The PDK used here is IHP SG13G2 with a modified .lib file: the timing, capacitance and power values were changed, while the .lef, .gds and wire RC files are unchanged. All results below are for the modified .lib, and differ from what the original PDK gives.

**src/rtl/button_debouncer_if.sv**
```systemverilog
// ---------------------------------------------------------------------------
// button_debouncer_if
//
// Groups the button-facing signals of button_debouncer into one bundle.
//
// Signals (NBTN bits each):
//   BTN_IN      raw button pins, active-high, asynchronous to the clock
//   BTN_LEVEL   debounced level per button
//   BTN_PRESS   one-cycle pulse on an accepted 0->1
//   BTN_RELEASE one-cycle pulse on an accepted 1->0
//   BTN_LONG    one-cycle long-press pulse (constant 0 when the feature is off)
//
// Modports:
//   master  board / testbench side: drives BTN_IN, observes the outputs
//   slave   debouncer side: samples BTN_IN, drives the outputs
// ---------------------------------------------------------------------------
interface button_debouncer_if #(
    parameter int NBTN = 4
);
    logic [NBTN-1:0] BTN_IN;
    logic [NBTN-1:0] BTN_LEVEL;
    logic [NBTN-1:0] BTN_PRESS;
    logic [NBTN-1:0] BTN_RELEASE;
    logic [NBTN-1:0] BTN_LONG;

    modport master (
        output BTN_IN,
        input  BTN_LEVEL,
        input  BTN_PRESS,
        input  BTN_RELEASE,
        input  BTN_LONG
    );

    modport slave (
        input  BTN_IN,
        output BTN_LEVEL,
        output BTN_PRESS,
        output BTN_RELEASE,
        output BTN_LONG
    );
endinterface

```
**src/rtl/button_debouncer.sv**
```systemverilog
// ---------------------------------------------------------------------------
// button_debouncer
//
// Brings NBTN raw board buttons into the CLK domain. Each pin goes through a
// 2-flop synchronizer, is sampled on a shared prescaled tick and is debounced
// by its own 4-state FSM (IDLE, PRESS_WAIT, PRESSED, RELEASE_WAIT). A level
// change is accepted after STABLE consecutive agreeing tick samples.
//
// Ports:
//   CLK    system clock, rising edge
//   RESET  asynchronous, active-high; clears all state
//   bus    button_debouncer_if.slave
//            BTN_IN      raw pins (1 = pressed)
//            BTN_LEVEL   registered debounced level
//            BTN_PRESS   one-cycle pulse after the tick accepting 0->1
//            BTN_RELEASE one-cycle pulse after the tick accepting 1->0
//            BTN_LONG    one-cycle long-press pulse
//
// Parameters:
//   NBTN        number of buttons (must match the interface instance)
//   TICK_LOG2   sample tick every 2^TICK_LOG2 clocks (1..24)
//   STABLE      agreeing samples to accept a change (2..15)
//   LONG_TICKS  ticks held before the long-press pulse (1..65535)
//
// Optional feature macro: BUTTON_DEBOUNCER_LONG_PRESS_EN
//   Defined   : per-button 16-bit saturating hold counter, BTN_LONG pulses
//               once per press when the hold reaches LONG_TICKS.
//   Undefined : no hold counters, BTN_LONG tied to 0.
// ---------------------------------------------------------------------------
module button_debouncer #(
    parameter int NBTN       = 4,
    parameter int TICK_LOG2  = 16,
    parameter int STABLE     = 4,
    parameter int LONG_TICKS = 256
) (
    input  logic                 CLK,
    input  logic                 RESET,
    button_debouncer_if.slave    bus
);

    typedef enum logic [1:0] {
        IDLE         = 2'd0,
        PRESS_WAIT   = 2'd1,
        PRESSED      = 2'd2,
        RELEASE_WAIT = 2'd3
    } state_t;

    // An out-of-range configuration never produces a tick, so the block stays
    // inert instead of debouncing with a truncated threshold.
    localparam bit PARAMS_OK = (TICK_LOG2 >= 1) && (TICK_LOG2 <= 24) &&
                               (STABLE >= 2) && (STABLE <= 15) &&
                               (LONG_TICKS >= 1) && (LONG_TICKS <= 65535);

    localparam logic [3:0]           STABLE_C  = 4'(STABLE);
    localparam logic [TICK_LOG2-1:0] PRESC_ONE = TICK_LOG2'(1);

    // -----------------------------------------------------------------------
    // Two-flop synchronizer per pin
    // -----------------------------------------------------------------------
    logic [NBTN-1:0] sync1_reg;
    logic [NBTN-1:0] sync2_reg;

    always_ff @(posedge CLK or posedge RESET) begin
        if (RESET) begin
            sync1_reg <= '0;
            sync2_reg <= '0;
        end else begin
            sync1_reg <= bus.BTN_IN;
            sync2_reg <= sync1_reg;
        end
    end

    // -----------------------------------------------------------------------
    // Shared prescaler: tick is high during the cycle the counter is all-ones,
    // so the FSMs act on the edge that wraps it back to zero.
    // -----------------------------------------------------------------------
    logic [TICK_LOG2-1:0] presc_reg;
    logic                 tick;

    always_ff @(posedge CLK or posedge RESET) begin
        if (RESET) begin
            presc_reg <= '0;
        end else begin
            presc_reg <= presc_reg + PRESC_ONE;
        end
    end

    assign tick = (&presc_reg) && PARAMS_OK;

    // -----------------------------------------------------------------------
    // Per-button debounce FSM
    // -----------------------------------------------------------------------
    genvar gi;
    generate
        for (gi = 0; gi < NBTN; gi++) begin : g_btn
            state_t     state_reg, state_next;
            logic [3:0] cnt_reg, cnt_next;
            logic       level_reg, level_next;
            logic       press_reg, press_next;
            logic       release_reg, release_next;
            logic       sample;
            logic [3:0] cnt_inc;

            assign sample  = sync2_reg[gi];
            assign cnt_inc = cnt_reg + 4'd1;

            always_comb begin
                state_next   = state_reg;
                cnt_next     = cnt_reg;
                level_next   = level_reg;
                press_next   = 1'b0;
                release_next = 1'b0;
                if (tick) begin
                    case (state_reg)
                        IDLE: begin
                            if (sample) begin
                                state_next = PRESS_WAIT;
                                cnt_next   = 4'd1;
                            end
                        end
                        PRESS_WAIT: begin
                            if (!sample) begin
                                state_next = IDLE;
                                cnt_next   = 4'd0;
                            end else if (cnt_inc == STABLE_C) begin
                                state_next = PRESSED;
                                cnt_next   = 4'd0;
                                level_next = 1'b1;
                                press_next = 1'b1;
                            end else begin
                                cnt_next = cnt_inc;
                            end
                        end
                        PRESSED: begin
                            if (!sample) begin
                                state_next = RELEASE_WAIT;
                                cnt_next   = 4'd1;
                            end
                        end
                        RELEASE_WAIT: begin
                            if (sample) begin
                                state_next = PRESSED;
                                cnt_next   = 4'd0;
                            end else if (cnt_inc == STABLE_C) begin
                                state_next   = IDLE;
                                cnt_next     = 4'd0;
                                level_next   = 1'b0;
                                release_next = 1'b1;
                            end else begin
                                cnt_next = cnt_inc;
                            end
                        end
                        default: begin
                            state_next = IDLE;
                            cnt_next   = 4'd0;
                        end
                    endcase
                end
            end

            always_ff @(posedge CLK or posedge RESET) begin
                if (RESET) begin
                    state_reg   <= IDLE;
                    cnt_reg     <= 4'd0;
                    level_reg   <= 1'b0;
                    press_reg   <= 1'b0;
                    release_reg <= 1'b0;
                end else begin
                    state_reg   <= state_next;
                    cnt_reg     <= cnt_next;
                    level_reg   <= level_next;
                    press_reg   <= press_next;
                    release_reg <= release_next;
                end
            end

            assign bus.BTN_LEVEL[gi]   = level_reg;
            assign bus.BTN_PRESS[gi]   = press_reg;
            assign bus.BTN_RELEASE[gi] = release_reg;

`ifdef BUTTON_DEBOUNCER_LONG_PRESS_EN
            localparam logic [15:0] LONG_C = 16'(LONG_TICKS);

            logic [15:0] hold_reg, hold_next;
            logic [15:0] hold_inc;
            logic        long_reg, long_next;

            // Saturating so a very long hold never wraps into a second pulse.
            assign hold_inc = (hold_reg == 16'hFFFF) ? hold_reg : hold_reg + 16'd1;

            always_comb begin
                hold_next = hold_reg;
                long_next = 1'b0;
                if (tick) begin
                    if (state_reg == PRESS_WAIT && state_next == PRESSED) begin
                        hold_next = 16'd0;
                    end else if (state_reg == PRESSED || state_reg == RELEASE_WAIT) begin
                        // A rejected release keeps counting; only the exact
                        // crossing into LONG_TICKS fires, once per press.
                        hold_next = hold_inc;
                        long_next = (hold_reg != LONG_C) && (hold_inc == LONG_C);
                    end else begin
                        hold_next = 16'd0;
                    end
                end
            end

            always_ff @(posedge CLK or posedge RESET) begin
                if (RESET) begin
                    hold_reg <= 16'd0;
                    long_reg <= 1'b0;
                end else begin
                    hold_reg <= hold_next;
                    long_reg <= long_next;
                end
            end

            assign bus.BTN_LONG[gi] = long_reg;
`else
            assign bus.BTN_LONG[gi] = 1'b0;
`endif
        end
    endgenerate

endmodule

```
**src/flat_wrapper.sv**
```systemverilog
// flat-port wrapper written by rule: the top's interface ports become plain ports
module button_debouncer_flat 
#(
    parameter int NBTN       = 4,
    parameter int TICK_LOG2  = 16,
    parameter int STABLE     = 4,
    parameter int LONG_TICKS = 256
)
  (CLK, RESET, bus_BTN_IN, bus_BTN_LEVEL, bus_BTN_PRESS, bus_BTN_RELEASE, bus_BTN_LONG);
  button_debouncer_if #(.NBTN(NBTN)) bus_i ();
  input  logic CLK;
  input  logic RESET;
  input wire logic [$bits(bus_i.BTN_IN)-1:0] bus_BTN_IN;
  output wire logic [$bits(bus_i.BTN_LEVEL)-1:0] bus_BTN_LEVEL;
  output wire logic [$bits(bus_i.BTN_PRESS)-1:0] bus_BTN_PRESS;
  output wire logic [$bits(bus_i.BTN_RELEASE)-1:0] bus_BTN_RELEASE;
  output wire logic [$bits(bus_i.BTN_LONG)-1:0] bus_BTN_LONG;
  assign bus_i.BTN_IN = bus_BTN_IN;
  assign bus_BTN_LEVEL = bus_i.BTN_LEVEL;
  assign bus_BTN_PRESS = bus_i.BTN_PRESS;
  assign bus_BTN_RELEASE = bus_i.BTN_RELEASE;
  assign bus_BTN_LONG = bus_i.BTN_LONG;
  button_debouncer #(.NBTN(NBTN), .TICK_LOG2(TICK_LOG2), .STABLE(STABLE), .LONG_TICKS(LONG_TICKS)) u_core (.CLK(CLK), .RESET(RESET), .bus(bus_i));
endmodule
```
**config.mk**
```make
export PLATFORM = ihp-sg13g2
export DESIGN_NAME = button_debouncer_flat
export DESIGN_NICKNAME = d
export VERILOG_FILES = /design/src/rtl/button_debouncer_if.sv /design/src/rtl/button_debouncer.sv /design/src/flat_wrapper.sv
export SDC_FILE = /design/constraint.sdc
export NUM_CORES = 1
export LEC_CHECK = 0
export ABC_AREA = 0
export BUFFER_PORTS_ARGS = -buffer_cell sg13g2_buf_4
export CAP_MARGIN = 20
export CORE_MARGIN = 25
export CORE_UTILIZATION = 55
export DETAILED_ROUTE_END_ITERATION = 8
export LIB_FILES = /design/modified/sg13g2_stdcell_typ_1p20V_25C.lib
export PLACE_DENSITY = 0.77
export SYNTH_ARGS = -nofsm -noshare
export SYNTH_HDL_FRONTEND = slang
export SYNTH_SLANG_ARGS = --single-unit
```
**constraint.sdc**
```tcl
create_clock -name CLK -period 2.25 [get_ports CLK]
set_input_delay 0.1125 -clock CLK [delete_from_list [all_inputs] [get_ports CLK]]
set_output_delay 0.1125 -clock CLK [all_outputs]
set_load 0.02 [all_outputs]
```
**ihp-sg13g2_excerpts/config.mk**
```make
# From ihp-sg13g2/config.mk (excerpt)
# The design's config.mk overrides what is set with ?=.
export DONT_USE_CELLS += \
sg13g2_lgcp_1 \
sg13g2_sighold \
sg13g2_slgcp_1 \
sg13g2_dfrbp_2
export MIN_ROUTING_LAYER    ?= Metal2
export MAX_ROUTING_LAYER    ?= Metal5
```
**ihp-sg13g2_excerpts/tech.lef**
```lef
# From ihp-sg13g2/lef/sg13g2_tech.lef (excerpt)
LAYER Metal2
  TYPE ROUTING ;
  DIRECTION VERTICAL ;
  PITCH 0.48 ;
  WIDTH 0.20 ;
END Metal2
LAYER Metal3
  TYPE ROUTING ;
  DIRECTION HORIZONTAL ;
  PITCH 0.42 ;
  WIDTH 0.20 ;
END Metal3
LAYER Metal4
  TYPE ROUTING ;
  DIRECTION VERTICAL ;
  PITCH 0.48 ;
  WIDTH 0.20 ;
END Metal4
LAYER Metal5
  TYPE ROUTING ;
  DIRECTION HORIZONTAL ;
  PITCH 0.42 ;
  WIDTH 0.20 ;
END Metal5
# From ihp-sg13g2/lef/sg13g2_stdcell.lef (excerpt)
SITE CoreSite
  CLASS CORE ;
  SIZE 0.48 BY 3.78 ;
END CoreSite
```
**ihp-sg13g2_excerpts/setRC.tcl**
```tcl
# From ihp-sg13g2/setRC.tcl (excerpt)
# kohm/um and pF/um, for estimates until the routed wires are extracted.
set_layer_rc -layer Metal2 -resistance 2.53519E-03 -capacitance 1.69121E-04
set_layer_rc -layer Metal3 -resistance 1.54329E-03 -capacitance 1.82832E-04
set_layer_rc -layer Metal4 -resistance 6.31424E-04 -capacitance 1.66454E-04
set_layer_rc -layer Metal5 -resistance 6.84051E-04 -capacitance 8.57431E-05
set_wire_rc -signal -resistance 2.07259E-03 -capacitance 1.73072E-04
set_wire_rc -clock -resistance 2.48603E-03 -capacitance 1.44812E-04
```
**ihp-sg13g2_excerpts/modified/cells.lib**
```liberty
/* Modified .lib (not the original IHP SG13G2 values) */
/* An excerpt, not the whole library; the values are the modified ones that the flow read. Cells:
   for some kinds of gate, the type with the most total area after synthesis of run 1. Some cells of
   the worst setup path after synthesis of run 1 are included. Delay tables are given for some arcs
   of that path, cut to the rows and columns near its slews and loads. The other tables are samples,
   cut to their first index points. Everything else is left out. */
/* /design/modified/sg13g2_stdcell_typ_1p20V_25C.lib (modified) */
library (sg13g2_stdcell_typ_1p20V_25C) {
  delay_model : table_lookup;
  capacitive_load_unit (1,pf);
  leakage_power_unit : "1pW";
  time_unit : "1ns";
  voltage_unit : "1V";
  nom_voltage : 1.2;
  power_lut_template (POWER_7x7ds1) {
    variable_1 : input_transition_time;
    variable_2 : total_output_net_capacitance;
  }
  lu_table_template (TIMING_DELAY_7x7ds1) {
    variable_1 : input_net_transition;
    variable_2 : total_output_net_capacitance;
  }
  power_lut_template (passive_POWER_7x1ds1) {
    variable_1 : input_transition_time;
  }
  cell (sg13g2_a22oi_1) {
    area : 10.8486;
    cell_leakage_power : 212.463;
    pin (Y) {
      direction : "output";
      function : "!((A1*A2)+(B1*B2))";
      max_capacitance : 0.3;
      timing () {
        related_pin : "A1";
        timing_sense : negative_unate;
        timing_type : combinational;
        cell_rise (TIMING_DELAY_7x7ds1) {
          index_1 ("0.0186, 0.0966, 0.174");
          index_2 ("0.001, 0.0234");
          values ( \
            "0.0270376, 0.092775", \
            "0.041014, 0.109428", \
            "0.0493253, 0.123289" \
          );
        }
      }
    }
    pin (A1) {
      direction : "input";
      capacitance : 0.00313465;
      rise_capacitance : 0.00311138;
      fall_capacitance : 0.00315792;
    }
    pin (A2) {
      direction : "input";
      capacitance : 0.00312665;
      rise_capacitance : 0.00317853;
      fall_capacitance : 0.00307477;
    }
    pin (B1) {
      direction : "input";
      capacitance : 0.00306825;
      rise_capacitance : 0.0032068;
      fall_capacitance : 0.00292971;
    }
    pin (B2) {
      direction : "input";
      capacitance : 0.00304554;
      rise_capacitance : 0.00310958;
      fall_capacitance : 0.00298152;
    }
  }
  cell (sg13g2_and4_1) {
    area : 14.5152;
    cell_leakage_power : 309.894;
    pin (X) {
      direction : "output";
      function : "(A*B*C*D)";
      max_capacitance : 0.3;
      timing () {
        related_pin : "A";
        timing_sense : positive_unate;
        timing_type : combinational;
        cell_rise (TIMING_DELAY_7x7ds1) {
          index_1 ("0.0186, 0.0966");
          index_2 ("0.001, 0.0234, 0.039");
          values ( \
            "0.0637185, 0.110124, 0.135642", \
            "0.0805616, 0.127351, 0.152824" \
          );
        }
      }
      timing () {
        related_pin : "B";
        timing_sense : positive_unate;
        timing_type : combinational;
        cell_rise (TIMING_DELAY_7x7ds1) {
          index_1 ("0.0186, 0.0966");
          index_2 ("0.001, 0.0234");
          values ( \
            "0.0714465, 0.118046", \
            "0.0879458, 0.134705" \
          );
        }
      }
    }
    pin (A) {
      direction : "input";
      capacitance : 0.00253565;
      rise_capacitance : 0.00252135;
      fall_capacitance : 0.00254996;
    }
    pin (B) {
      direction : "input";
      capacitance : 0.0026705;
      rise_capacitance : 0.00270738;
      fall_capacitance : 0.0026336;
    }
    pin (C) {
      direction : "input";
      capacitance : 0.00266557;
      rise_capacitance : 0.00271242;
      fall_capacitance : 0.00261873;
    }
    pin (D) {
      direction : "input";
      capacitance : 0.00267409;
      rise_capacitance : 0.00273104;
      fall_capacitance : 0.00261713;
    }
  }
  cell (sg13g2_buf_1) {
    area : 7.2576;
    cell_leakage_power : 136.793;
    pin (X) {
      direction : "output";
      function : "A";
      max_capacitance : 0.3;
    }
    pin (A) {
      direction : "input";
      capacitance : 0.00269343;
      rise_capacitance : 0.00272835;
      fall_capacitance : 0.00265852;
    }
  }
  cell (sg13g2_buf_8) {
    area : 23.5872;
    pin (X) {
      direction : "output";
      function : "A";
      max_capacitance : 2.4;
      timing () {
        related_pin : "A";
        timing_sense : positive_unate;
        timing_type : combinational;
        cell_rise (TIMING_DELAY_7x7ds1) {
          index_1 ("0.0186, 0.0966");
          index_2 ("0.001, 0.1872");
          values ( \
            "0.0480485, 0.110691", \
            "0.0805635, 0.144218" \
          );
        }
      }
    }
    pin (A) {
      direction : "input";
      capacitance : 0.0101933;
      rise_capacitance : 0.0103635;
      fall_capacitance : 0.010023;
    }
  }
  cell (sg13g2_dfrbpq_1) {
    area : 48.9888;
    cell_leakage_power : 786.195;
    pin (Q) {
      direction : "output";
      function : "IQ";
      max_capacitance : 0.3;
      timing () {
        related_pin : "CLK";
        timing_sense : non_unate;
        timing_type : rising_edge;
        cell_rise (TIMING_DELAY_7x7ds1) {
          index_1 ("0.0186, 0.0966, 0.174");
          index_2 ("0.001, 0.0234");
          values ( \
            "0.121923, 0.172814", \
            "0.151229, 0.202568", \
            "0.171251, 0.222495" \
          );
        }
      }
    }
    pin (CLK) {
      direction : "input";
      capacitance : 0.0026035;
      rise_capacitance : 0.00279119;
      fall_capacitance : 0.00238453;
      internal_power () {
        rise_power (passive_POWER_7x1ds1) {
          index_1 ("0.0186, 0.0966");
          values ( \
            "0.0143608, 0.0138587" \
          );
        }
      }
    }
    pin (D) {
      direction : "input";
      capacitance : 0.00133444;
      rise_capacitance : 0.00132496;
      fall_capacitance : 0.00134394;
    }
    pin (RESET_B) {
      direction : "input";
      capacitance : 0.00478146;
      rise_capacitance : 0.00479079;
      fall_capacitance : 0.00477368;
    }
    ff (IQ,IQN) {
      clear : "RESET_B'";
      clocked_on : "CLK";
      next_state : "D";
    }
  }
  cell (sg13g2_inv_1) {
    area : 5.4432;
    cell_leakage_power : 82.5342;
    pin (Y) {
      direction : "output";
      function : "!(A)";
      max_capacitance : 0.3;
      timing () {
        related_pin : "A";
        timing_sense : negative_unate;
        timing_type : combinational;
        cell_rise (TIMING_DELAY_7x7ds1) {
          index_1 ("0.0186, 0.0966");
          index_2 ("0.001, 0.0234");
          values ( \
            "0.0143953, 0.0594278", \
            "0.0278834, 0.0891653" \
          );
        }
      }
    }
    pin (A) {
      direction : "input";
      capacitance : 0.0031542;
      rise_capacitance : 0.00321112;
      fall_capacitance : 0.00309728;
    }
  }
  cell (sg13g2_nand2_1) {
    area : 7.2576;
    cell_leakage_power : 173.866;
    pin (Y) {
      direction : "output";
      function : "!(A*B)";
      max_capacitance : 0.3;
      timing () {
        related_pin : "B";
        timing_sense : negative_unate;
        timing_type : combinational;
        cell_rise (TIMING_DELAY_7x7ds1) {
          index_1 ("0.0186, 0.0966, 0.174, 0.3294");
          index_2 ("0.001, 0.0234, 0.039");
          values ( \
            "0.0256847, 0.0875299, 0.12953", \
            "0.0506695, 0.129469, 0.172673", \
            "0.0639598, 0.163057, 0.210929", \
            "0.0815303, 0.21568, 0.275483" \
          );
        }
      }
      internal_power () {
        related_pin : "B";
        rise_power (POWER_7x7ds1) {
          index_1 ("0.0186, 0.0966");
          index_2 ("0.001, 0.0234");
          values ( \
            "0.00224424, 0.00241398", \
            "0.00206872, 0.00225736" \
          );
        }
      }
    }
    pin (A) {
      direction : "input";
      capacitance : 0.00282821;
      rise_capacitance : 0.00286909;
      fall_capacitance : 0.00278734;
    }
    pin (B) {
      direction : "input";
      capacitance : 0.00291856;
      rise_capacitance : 0.00303411;
      fall_capacitance : 0.002803;
    }
  }
  cell (sg13g2_nor3_1) {
    area : 9.072;
    cell_leakage_power : 217.743;
    pin (Y) {
      direction : "output";
      function : "!(A+B+C)";
      max_capacitance : 0.3;
      timing () {
        related_pin : "A";
        timing_sense : negative_unate;
        timing_type : combinational;
        cell_rise (TIMING_DELAY_7x7ds1) {
          index_1 ("0.0186, 0.0966");
          index_2 ("0.001, 0.0234");
          values ( \
            "0.0498983, 0.179141", \
            "0.066521, 0.19694" \
          );
        }
      }
    }
    pin (A) {
      direction : "input";
      capacitance : 0.00316153;
      rise_capacitance : 0.00311864;
      fall_capacitance : 0.00320441;
    }
    pin (B) {
      direction : "input";
      capacitance : 0.00317337;
      rise_capacitance : 0.00316328;
      fall_capacitance : 0.00318347;
    }
    pin (C) {
      direction : "input";
      capacitance : 0.0030437;
      rise_capacitance : 0.00312499;
      fall_capacitance : 0.00296241;
    }
  }
  cell (sg13g2_o21ai_1) {
    area : 9.072;
    cell_leakage_power : 278.608;
    pin (Y) {
      direction : "output";
      function : "!((A1+A2)*B1)";
      max_capacitance : 0.3;
      timing () {
        related_pin : "A1";
        timing_sense : negative_unate;
        timing_type : combinational;
        cell_rise (TIMING_DELAY_7x7ds1) {
          index_1 ("0.0186, 0.0966, 0.174");
          index_2 ("0.001, 0.0234");
          values ( \
            "0.051468, 0.172193", \
            "0.0734182, 0.197145", \
            "0.0876907, 0.218499" \
          );
        }
      }
      internal_power () {
        related_pin : "B1";
        rise_power (POWER_7x7ds1) {
          index_1 ("0.0186, 0.0966");
          index_2 ("0.001, 0.0234");
          values ( \
            "0.00188149, 0.00245205", \
            "0.0017111, 0.00218983" \
          );
        }
      }
    }
    pin (A1) {
      direction : "input";
      capacitance : 0.00296696;
      rise_capacitance : 0.00304848;
      fall_capacitance : 0.00288545;
    }
    pin (A2) {
      direction : "input";
      capacitance : 0.00293973;
      rise_capacitance : 0.00310424;
      fall_capacitance : 0.00277522;
    }
    pin (B1) {
      direction : "input";
      capacitance : 0.00282447;
      rise_capacitance : 0.00290367;
      fall_capacitance : 0.00274528;
    }
  }
  cell (sg13g2_or2_1) {
    area : 9.072;
    cell_leakage_power : 251.62;
    pin (X) {
      direction : "output";
      function : "(A+B)";
      max_capacitance : 0.3;
      timing () {
        related_pin : "A";
        timing_sense : positive_unate;
        timing_type : combinational;
        cell_rise (TIMING_DELAY_7x7ds1) {
          index_1 ("0.0186, 0.0966");
          index_2 ("0.001, 0.0234, 0.039");
          values ( \
            "0.035511, 0.0770748, 0.104438", \
            "0.0589242, 0.100818, 0.128214" \
          );
        }
      }
    }
    pin (A) {
      direction : "input";
      capacitance : 0.00207375;
      rise_capacitance : 0.00206581;
      fall_capacitance : 0.00208168;
    }
    pin (B) {
      direction : "input";
      capacitance : 0.00192958;
      rise_capacitance : 0.00197313;
      fall_capacitance : 0.00188603;
    }
  }
  cell (sg13g2_tielo) {
    area : 7.2576;
    cell_leakage_power : 118.01;
    pin (L_LO) {
      direction : "output";
      function : "0";
    }
  }
  cell (sg13g2_xnor2_1) {
    area : 14.5152;
    cell_leakage_power : 317.47;
    pin (Y) {
      direction : "output";
      function : "!(A^B)";
      max_capacitance : 0.3;
      timing () {
        related_pin : "A";
        timing_sense : non_unate;
        timing_type : combinational;
        cell_rise (TIMING_DELAY_7x7ds1) {
          index_1 ("0.0186, 0.0966");
          index_2 ("0.001, 0.0234");
          values ( \
            "0.0462367, 0.158453", \
            "0.0696471, 0.185796" \
          );
        }
      }
    }
    pin (A) {
      direction : "input";
      capacitance : 0.0047223;
      rise_capacitance : 0.00475018;
      fall_capacitance : 0.00469442;
    }
    pin (B) {
      direction : "input";
      capacitance : 0.00427418;
      rise_capacitance : 0.00429207;
      fall_capacitance : 0.00425629;
    }
  }
}
```
Results with the modified .lib:
### Cells and area after synthesis of run 1, for the excerpt's cell types

Cells by type
* dfrbpq_1: number 60, total area 2939.3 µm²
* nand2_1: number 38, total area 275.8 µm²
* o21ai_1: number 26, total area 235.9 µm²
* a22oi_1: number 16, total area 173.6 µm²
* nor3_1: number 19, total area 172.4 µm²
* xnor2_1: number 11, total area 159.7 µm²
* inv_1: number 24, total area 130.6 µm²
* buf_1: number 16, total area 116.1 µm²
* buf_8: number 3, total area 70.8 µm²
* and4_1: number 2, total area 29.0 µm²
* or2_1: number 3, total area 27.2 µm²
* tielo: number 1, total area 7.3 µm²
* other types (14): number 57, total area 611.5 µm²
* all cells: number 276, total area 4949.1 µm²

### Slew, load and delay along the worst setup path after synthesis of run 1

OpenSTA, ideal clock, no wires.

* path type: register to register
* launch clock arrival: 0.0000 ns

Arc by arc
* dfrbpq_1: arc CLK -> Q, transitions rise -> rise, input slew 0.0000 ns, load 0.0163 pF, cell delay 0.1497 ns, arrival at the output 0.1497 ns
* and4_1: arc A -> X, transitions rise -> rise, input slew 0.0593 ns, load 0.0104 pF, cell delay 0.0920 ns, arrival at the output 0.2417 ns
* buf_8: arc A -> X, transitions rise -> rise, input slew 0.0376 ns, load 0.0223 pF, cell delay 0.0632 ns, arrival at the output 0.3049 ns
* and4_1: arc B -> X, transitions rise -> rise, input slew 0.0219 ns, load 0.0104 pF, cell delay 0.0916 ns, arrival at the output 0.3965 ns
* buf_8: arc A -> X, transitions rise -> rise, input slew 0.0377 ns, load 0.0260 pF, cell delay 0.0645 ns, arrival at the output 0.4610 ns
* nand3_1: arc A -> Y, transitions rise -> fall, input slew 0.0235 ns, load 0.0170 pF, cell delay 0.1392 ns, arrival at the output 0.6002 ns
* nand2_1: arc B -> Y, transitions fall -> rise, input slew 0.1595 ns, load 0.0030 pF, cell delay 0.0702 ns, arrival at the output 0.6704 ns
* nand3b_1: arc C -> Y, transitions rise -> fall, input slew 0.0510 ns, load 0.0013 pF, cell delay 0.0705 ns, arrival at the output 0.7409 ns

* data arrival time: 0.7409 ns
* required time: 2.1520 ns
* path slack: 1.4112 ns

Results with the modified .lib:
==> results.sh, run 1 <==
export IMPL_yosys_area_top_type="dfrbpq_1"
export IMPL_cp_arrival_ps=1230
export IMPL_core_um2=8530
export IMPL_period_share_pct=45.9
export IMPL_synthesis_area_um2=4950
export IMPL_instances_no_fill=315
export IMPL_port_buffers=17
export IMPL_numCtsBuffers=17
export IMPL_yosysSeqAreaShare_pct=59.4
export IMPL_r2r_slack_ps=1220
export IMPL_wl_metal2_mm=4.10
export IMPL_grt_max_degree=17
export IMPL_swShare_pct=12.4
export IMPL_ant_nets=0
export IMPL_wl_per_cell_um=22.7
export IMPL_drv_fanout=1
export IMPL_synthCells=276
export IMPL_fin_nets=319
export IMPL_violations="fanout limit"
export IMPL_ys_ff_latch=60
export IMPL_drt_wl_total_mm=7.14
export IMPL_drive_gt1_share_pct=11.7
export IMPL_slew_violations=0
export IMPL_min_path_type="in2async"
export IMPL_start_kind="register"
export IMPL_endpoint="u_core.g_btn[2].state_reg[0]"
export IMPL_synth_warning_count=1
export IMPL_r2r_cells=6
export IMPL_pin_count=22
export IMPL_n_tap_cell=0
export IMPL_crit_fanout=8
export IMPL_antenna_found_initial=0
export IMPL_dr_wl_metal4_um=170
export IMPL_pwr_share_seq_pct=70.4
export IMPL_required_ps=2450
export IMPL_maxCapViolCount=0
export IMPL_outcome="complete, but fails checks"
export IMPL_finalInstanceArea_um2=5610
export IMPL_synth_top_cell_area_share_pct=59.4
export IMPL_htree_num_levels=4
export IMPL_ir_drop_mv=5.56
export IMPL_rsz0062_at_grt="false"
export IMPL_tightest_slew_ps=198
export IMPL_place_inst=290
export IMPL_track_usage_pct=5.03
export IMPL_drt_iter0_drc=108
export IMPL_crit_path_start="u_core.presc_reg[0]"
export IMPL_areaGrowthSynthToFinish_pct=13.3
export IMPL_fp_dieW_um=145
export IMPL_synth_simple_area_share_pct=19.8
export IMPL_synth_compound_area_share_pct=8.27
export IMPL_n_fill_cell=410
export IMPL_avgSynthCellArea_um2=17.9
export IMPL_drc=0
export IMPL_wl_metal3_mm=2.87
export IMPL_cts_tree="built"
export IMPL_p_leak_nw=411
export IMPL_final_min_clock_period_ps=1030
export IMPL_grt_overflow_total=0
export IMPL_placed_cell_area_um2=5120
export IMPL_rows=24
export IMPL_combPwrFrac_pct=1.2
export IMPL_synth_comb_area_leader="simple AND/OR/NAND/NOR gates"
export IMPL_via_per_inst=6.18
export IMPL_finClkSkew_ps=3.55
export IMPL_dieHeight_um=145
export IMPL_place_hpwl_mm=5.10
export IMPL_die_area_um2=21000
export IMPL_worstReg2RegStart="u_core.presc_reg[0]"
export IMPL_switchingPower_uw=330
export IMPL_path_clk_slew_ps=30
export IMPL_insertedDiodeCount=0
export IMPL_grt_pass1_vias=1943
export IMPL_end_kind="register"
export IMPL_insertion_delay_ps=300
export IMPL_gp_congestion=0.461
export IMPL_clk_path_buf_depth=2
export IMPL_initial_core_util_pct=58.0
export IMPL_synth_xor_area_share_pct=5.57
export IMPL_path_class="reg2reg"
export IMPL_clock_power_share_pct=28.4
export IMPL_netlist_top_cells_area="dfrbpq_1 59%, nand2_1 5.6%, o21ai_1 4.8%"
export IMPL_muxShareOfSynthArea_pct=0
export IMPL_clock_sinks=60
export IMPL_tns_ps=0
export IMPL_slew_limit_headroom_pct=92.1
export IMPL_power_mw=2.66
export IMPL_internal_power_mw=2.33
export IMPL_first_pass_iters=4
export IMPL_layout_common_cells="60 x dfrbpq_1, 38 x nand2_1, 26 x o21ai_1, 24 x inv_1"
export IMPL_finalHoldViolCount=0
export IMPL_final_util_pct=65.7
export IMPL_max_freq_ghz=0.968
export IMPL_setup_violations=0
export IMPL_layout_commonest_cell="dfrbpq_1"
export IMPL_synth_distinct_cells=26
export IMPL_power_density_nw_per_um2=475
export IMPL_grt_pass1_wl_mm=11.9
export IMPL_num_vias=1946
export IMPL_cts_root_buf="buf_4"
export IMPL_r2r_end="u_core.g_btn[2].state_reg[0]"
-- metal layers --
layer | share of wire (%) | vias up | GRT usage, %
Metal4 | 2.4 | 0 | 0
Metal3 | 40 | 40 | 7.17
Metal2 | 57 | 850 | 13.7
Metal1 | - | 1056 | -
Metal5 | 0 | - | 0
-- worst min-delay path by stage --
stage                             start  slack, ps              endpoint  cells past startpoint
floorplan                 bus_BTN_IN[0]        140   u_core.sync1_reg[0]                      0
global placement    u_core.sync1_reg[0]        140   u_core.sync2_reg[0]                      0
detailed placement  u_core.sync1_reg[0]        140   u_core.sync2_reg[0]                      0
CTS                               RESET         40  u_core.presc_reg[10]                      2
global route                      RESET         40  u_core.presc_reg[10]                      2
finish                            RESET         40  u_core.presc_reg[10]                      2
-- per-stage QoR --
| step | hold slack, ps | worst slack, ps |
|---|---|---|
| after global routing | 42.4 | 1120 |
| after floorplan | 138 | 1320 |
| final | 39.4 | 1220 |
| after global placement | 143 | 1280 |
| after CTS | 37.6 | 1210 |
| after detailed placement | 143 | 1260 |
-- power by group through the flow --
stage / Sequential [mW] / Clock, mW / Combinational, mW
floorplan: 1.89 / 0 / 0.0185
global placement: 1.89 / 0 / 0.0278
detailed placement: 1.89 / 0 / 0.0284
CTS: 1.87 / 0.771 / 0.0325
global route: 1.87 / 0.818 / 0.0360
finish: 1.87 / 0.755 / 0.0324
-- synthesized netlist by cell type --
cell type / count
xnor2_1: 11
and4_1: 2
nor3_1: 19
dfrbpq_1: 60
inv_1: 24
xor2_1: 8
buf_1: 16
nor2_1: 4
nand3_1: 19
or3_1: 2
a22oi_1: 16
nor3_2: 1
tielo: 1
nand2_1: 38
or4_1: 1
buf_8: 3
and3_1: 1
buf_2: 2
o21ai_1: 26
nand4_1: 4
nand3b_1: 5
nor2_2: 2
or2_1: 3
nor4_1: 3
nand2b_1: 4
and2_1: 1
-- logic make-up after synthesis --
kind of cell           count (synthesis)
AO/OA/AOI/OAI                         42
XOR/XNOR                              19
buffers and inverters                 45
flip-flops                            60
other                                  1
AND/OR/NAND/NOR                      109
-- worst max-delay path: stages (launching register included) --
cell and delay, ps:
dfrbpq_1 170, and4_1 140, nand4_1 200, nor2_2 80
buf_1 150, nand3b_1 130, o21ai_1 50
-- timing repair --
action	CTS	global route
hold buffers	4	0
gates resized for setup	0	0
setup buffers	0	0
endpoints found under the hold margin	4	0
-- final cells by class --
cell class | count | area, µm² | area share [%]
flip-flops and latches | 60 | 2940 | 52.4
multi-input cells | 170 | 1670 | 29.7
clock buffers | 21 | 421 | 7.51
repair buffers | 36 | 421 | 7.51
inverters | 24 | 131 | 2.33
tie cells | 4 | 29.0 | 0.518
(Power assumes the default switching activity.)
==> run 2, diff against run 1 <==
--- a/config.mk
+++ b/config.mk
@@ -9,10 +9,10 @@
 export BUFFER_PORTS_ARGS = -buffer_cell sg13g2_buf_4
 export CAP_MARGIN = 20
 export CORE_MARGIN = 25
-export CORE_UTILIZATION = 55
+export CORE_UTILIZATION = 53
 export DETAILED_ROUTE_END_ITERATION = 8
 export LIB_FILES = /design/modified/sg13g2_stdcell_typ_1p20V_25C.lib
-export PLACE_DENSITY = 0.77
+export PLACE_DENSITY = 0.78
 export SYNTH_ARGS = -nofsm -noshare
 export SYNTH_HDL_FRONTEND = slang
 export SYNTH_SLANG_ARGS = --single-unit
==> constraint.sdc (replaced) <==
create_clock -name CLK -period 0.9 [get_ports CLK]
set_input_delay 0.045 -clock CLK [delete_from_list [all_inputs] [get_ports CLK]]
set_output_delay 0.045 -clock CLK [all_outputs]
set_load 0.02 [all_outputs]
Results with the modified .lib:
==> run 2 against run 1 <==
Net effect: sequential share of layout area down 2.1 points; the flow still finishes with violations (fanout limit); worst hold slack better by 110 ps; first-iteration DRC count up 21%; critical endpoint is now u_core.g_btn[0].level_reg; routed wire length down 1.9%; non-clock buffer count up 20; clock skew up 0.86 ps; via count up 2.6%.
==> results.sh, run 2 (same netlist as run 1, synthesis figures left out) <==
export IMPL_finalHoldViolCount=0
export IMPL_required_ps=1100
export IMPL_grt_max_degree=17
export IMPL_pwr_share_seq_pct=70.6
export IMPL_rows=25
export IMPL_outcome="complete, but fails checks"
export IMPL_crit_cells=6
export IMPL_cts_tree="built"
export IMPL_drc=0
export IMPL_htree_num_levels=4
export IMPL_pin_count=22
export IMPL_rsz0062_at_grt="true"
export IMPL_initial_core_util_pct=54.6
export IMPL_areaGrowthSynthToFinish_pct=18.2
export IMPL_grt_pass1_wl_mm=11.8
export IMPL_cts_root_buf="buf_4"
export IMPL_final_min_clock_period_ps=877
export IMPL_drive_gt1_share_pct=16.7
export IMPL_slew_violations=0
export IMPL_slowest_stage="nand4_1"
export IMPL_place_hpwl_mm=5.07
export IMPL_layout_commonest_cell="dfrbpq_1"
export IMPL_power_density_nw_per_um2=1140
export IMPL_ant_nets=0
export IMPL_grt_pass1_vias=1946
export IMPL_clock_power_share_pct=28.1
export IMPL_clk_path_buf_depth=2
export IMPL_drt_iter0_drc=131
export IMPL_n_tap_cell=0
export IMPL_p_leak_nw=464
export IMPL_fin_nets=339
export IMPL_num_vias=1996
export IMPL_ir_drop_mv=12.7
export IMPL_layout_common_cells="59 x dfrbpq_1, 36 x nand2_1, 26 x o21ai_1, 26 x buf_1, 24 x inv_1"
export IMPL_setup_violations=0
export IMPL_crit_fanout=5
export IMPL_path_delay_family="simple AND/OR/NAND/NOR gates"
export IMPL_max_freq_ghz=1.14
export IMPL_hold_depth=0
export IMPL_setup_ws_ps=22.6
export IMPL_drt_wl_total_mm=7.01
export IMPL_numCtsBuffers=17
export IMPL_antenna_found_initial=0
export IMPL_via_per_inst=5.96
export IMPL_insertedDiodeCount=0
export IMPL_track_usage_pct=4.87
export IMPL_die_area_um2=21500
export IMPL_grt_overflow_total=0
export IMPL_r2r_cells=6
export IMPL_place_ws_ps=6.14
export IMPL_path_clk_slew_ps=30
export IMPL_swShare_pct=12.1
export IMPL_fp_dieW_um=147
export IMPL_insertion_delay_ps=300
export IMPL_wl_per_cell_um=20.9
export IMPL_worst_path_buf_inv=1
export IMPL_path_class="reg2reg"
export IMPL_switchingPower_uw=806
export IMPL_min_path_type="reg2reg"
export IMPL_end_kind="register"
export IMPL_maxCapViolCount=0
export IMPL_drv_fanout=1
export IMPL_slew_limit_headroom_pct=92.4
export IMPL_port_buffers=17
export IMPL_violations="fanout limit"
export IMPL_crit_chain="and4_2 -> nand4_1 -> buf_1 -> or3_1 -> nor3_1 -> nand3b_1"
export IMPL_gp_congestion=0.490
export IMPL_finClkSkew_ps=4.41
export IMPL_clock_sinks=60
export IMPL_cp_arrival_ps=1080
export IMPL_start_kind="register"
export IMPL_first_pass_iters=4
export IMPL_dieHeight_um=147
export IMPL_combPwrFrac_pct=1.4
export IMPL_period_share_pct=97.5
export IMPL_timing_hold_ws_ps=146
export IMPL_core_um2=9070
export IMPL_internal_power_mw=5.84
export IMPL_max_stage_delay_ps=160
export IMPL_tightest_slew_ps=190
[run 2: final cells by class]
type	instances	area, µm²
tie cells	4	29.0
clock buffers	21	421
repair buffers	56	637
fillers	417	3220
inverters	24	131
flip-flops and latches	60	2940
multi-input cells	170	1690
[run 2: repair_timing]
| item | 4_1_cts | 5_1_grt |
|---|---|---|
| setup buffers | 1 | 4 |
| pin swaps | 1 | 10 |
| hold buffers | 5 | 0 |
| hold endpoints to repair | 7 | 0 |
| setup endpoints to repair | 2 | 20 |
| resized for setup | 0 | 11 |
| gates cloned | 0 | 0 |
[run 2: worst reg2reg max path, delay by kind of cell (launching register included)]
family | cells | stage delay [ps]
buf+inv | 1 | 100
flops | 1 | 150
simple gates | 5 | 540
[run 2: final timing paths]
check                               startpoint                    endpoint  slack (ps)
setup / recovery           u_core.presc_reg[2]   u_core.g_btn[0].level_reg          20
hold / removal             u_core.sync1_reg[2]         u_core.sync2_reg[2]         150
setup reg to reg           u_core.presc_reg[2]   u_core.g_btn[0].level_reg          20
hold reg to reg            u_core.sync1_reg[2]         u_core.sync2_reg[2]         150
max in group asynchronous                RESET  u_core.g_btn[0].cnt_reg[1]         190
min in group asynchronous                RESET         u_core.sync1_reg[2]         320
[run 2: per-layer routing]
| layer | wire (µm) | vias to the layer above | global-route usage (%) |
|---|---|---|---|
| Metal3 | 2740 | 29 | 7.07 |
| Metal1 | - | 1090 | - |
| Metal5 | 0 | - | 0 |
| Metal4 | 87 | 0 | 0 |
| Metal2 | 4180 | 877 | 13.1 |
[run 2: per-stage QoR]
stage               util (%)  cells  cell area [µm²]  power (mW)  setup TNS, ps
finish                  64.5    335             5850        6.64              0
global route            64.5    335             5850        6.83           -128
CTS                     63.8    331             5780        6.69              0
detailed placement      58.1    304             5270        4.80              0
global placement        58.1    303             5270        4.80              0
floorplan                  -    279             4970        4.77              0
[run 2: power groups by stage]
stage                     sequential [mW]  combinational, mW  clock, mW
after CTS                            4.68             0.0903       1.92
after global routing                 4.68              0.100       2.05
after floorplan                      4.72             0.0463          0
final                                4.69             0.0901       1.87
after detailed placement             4.72             0.0785          0
after global placement               4.72             0.0762          0
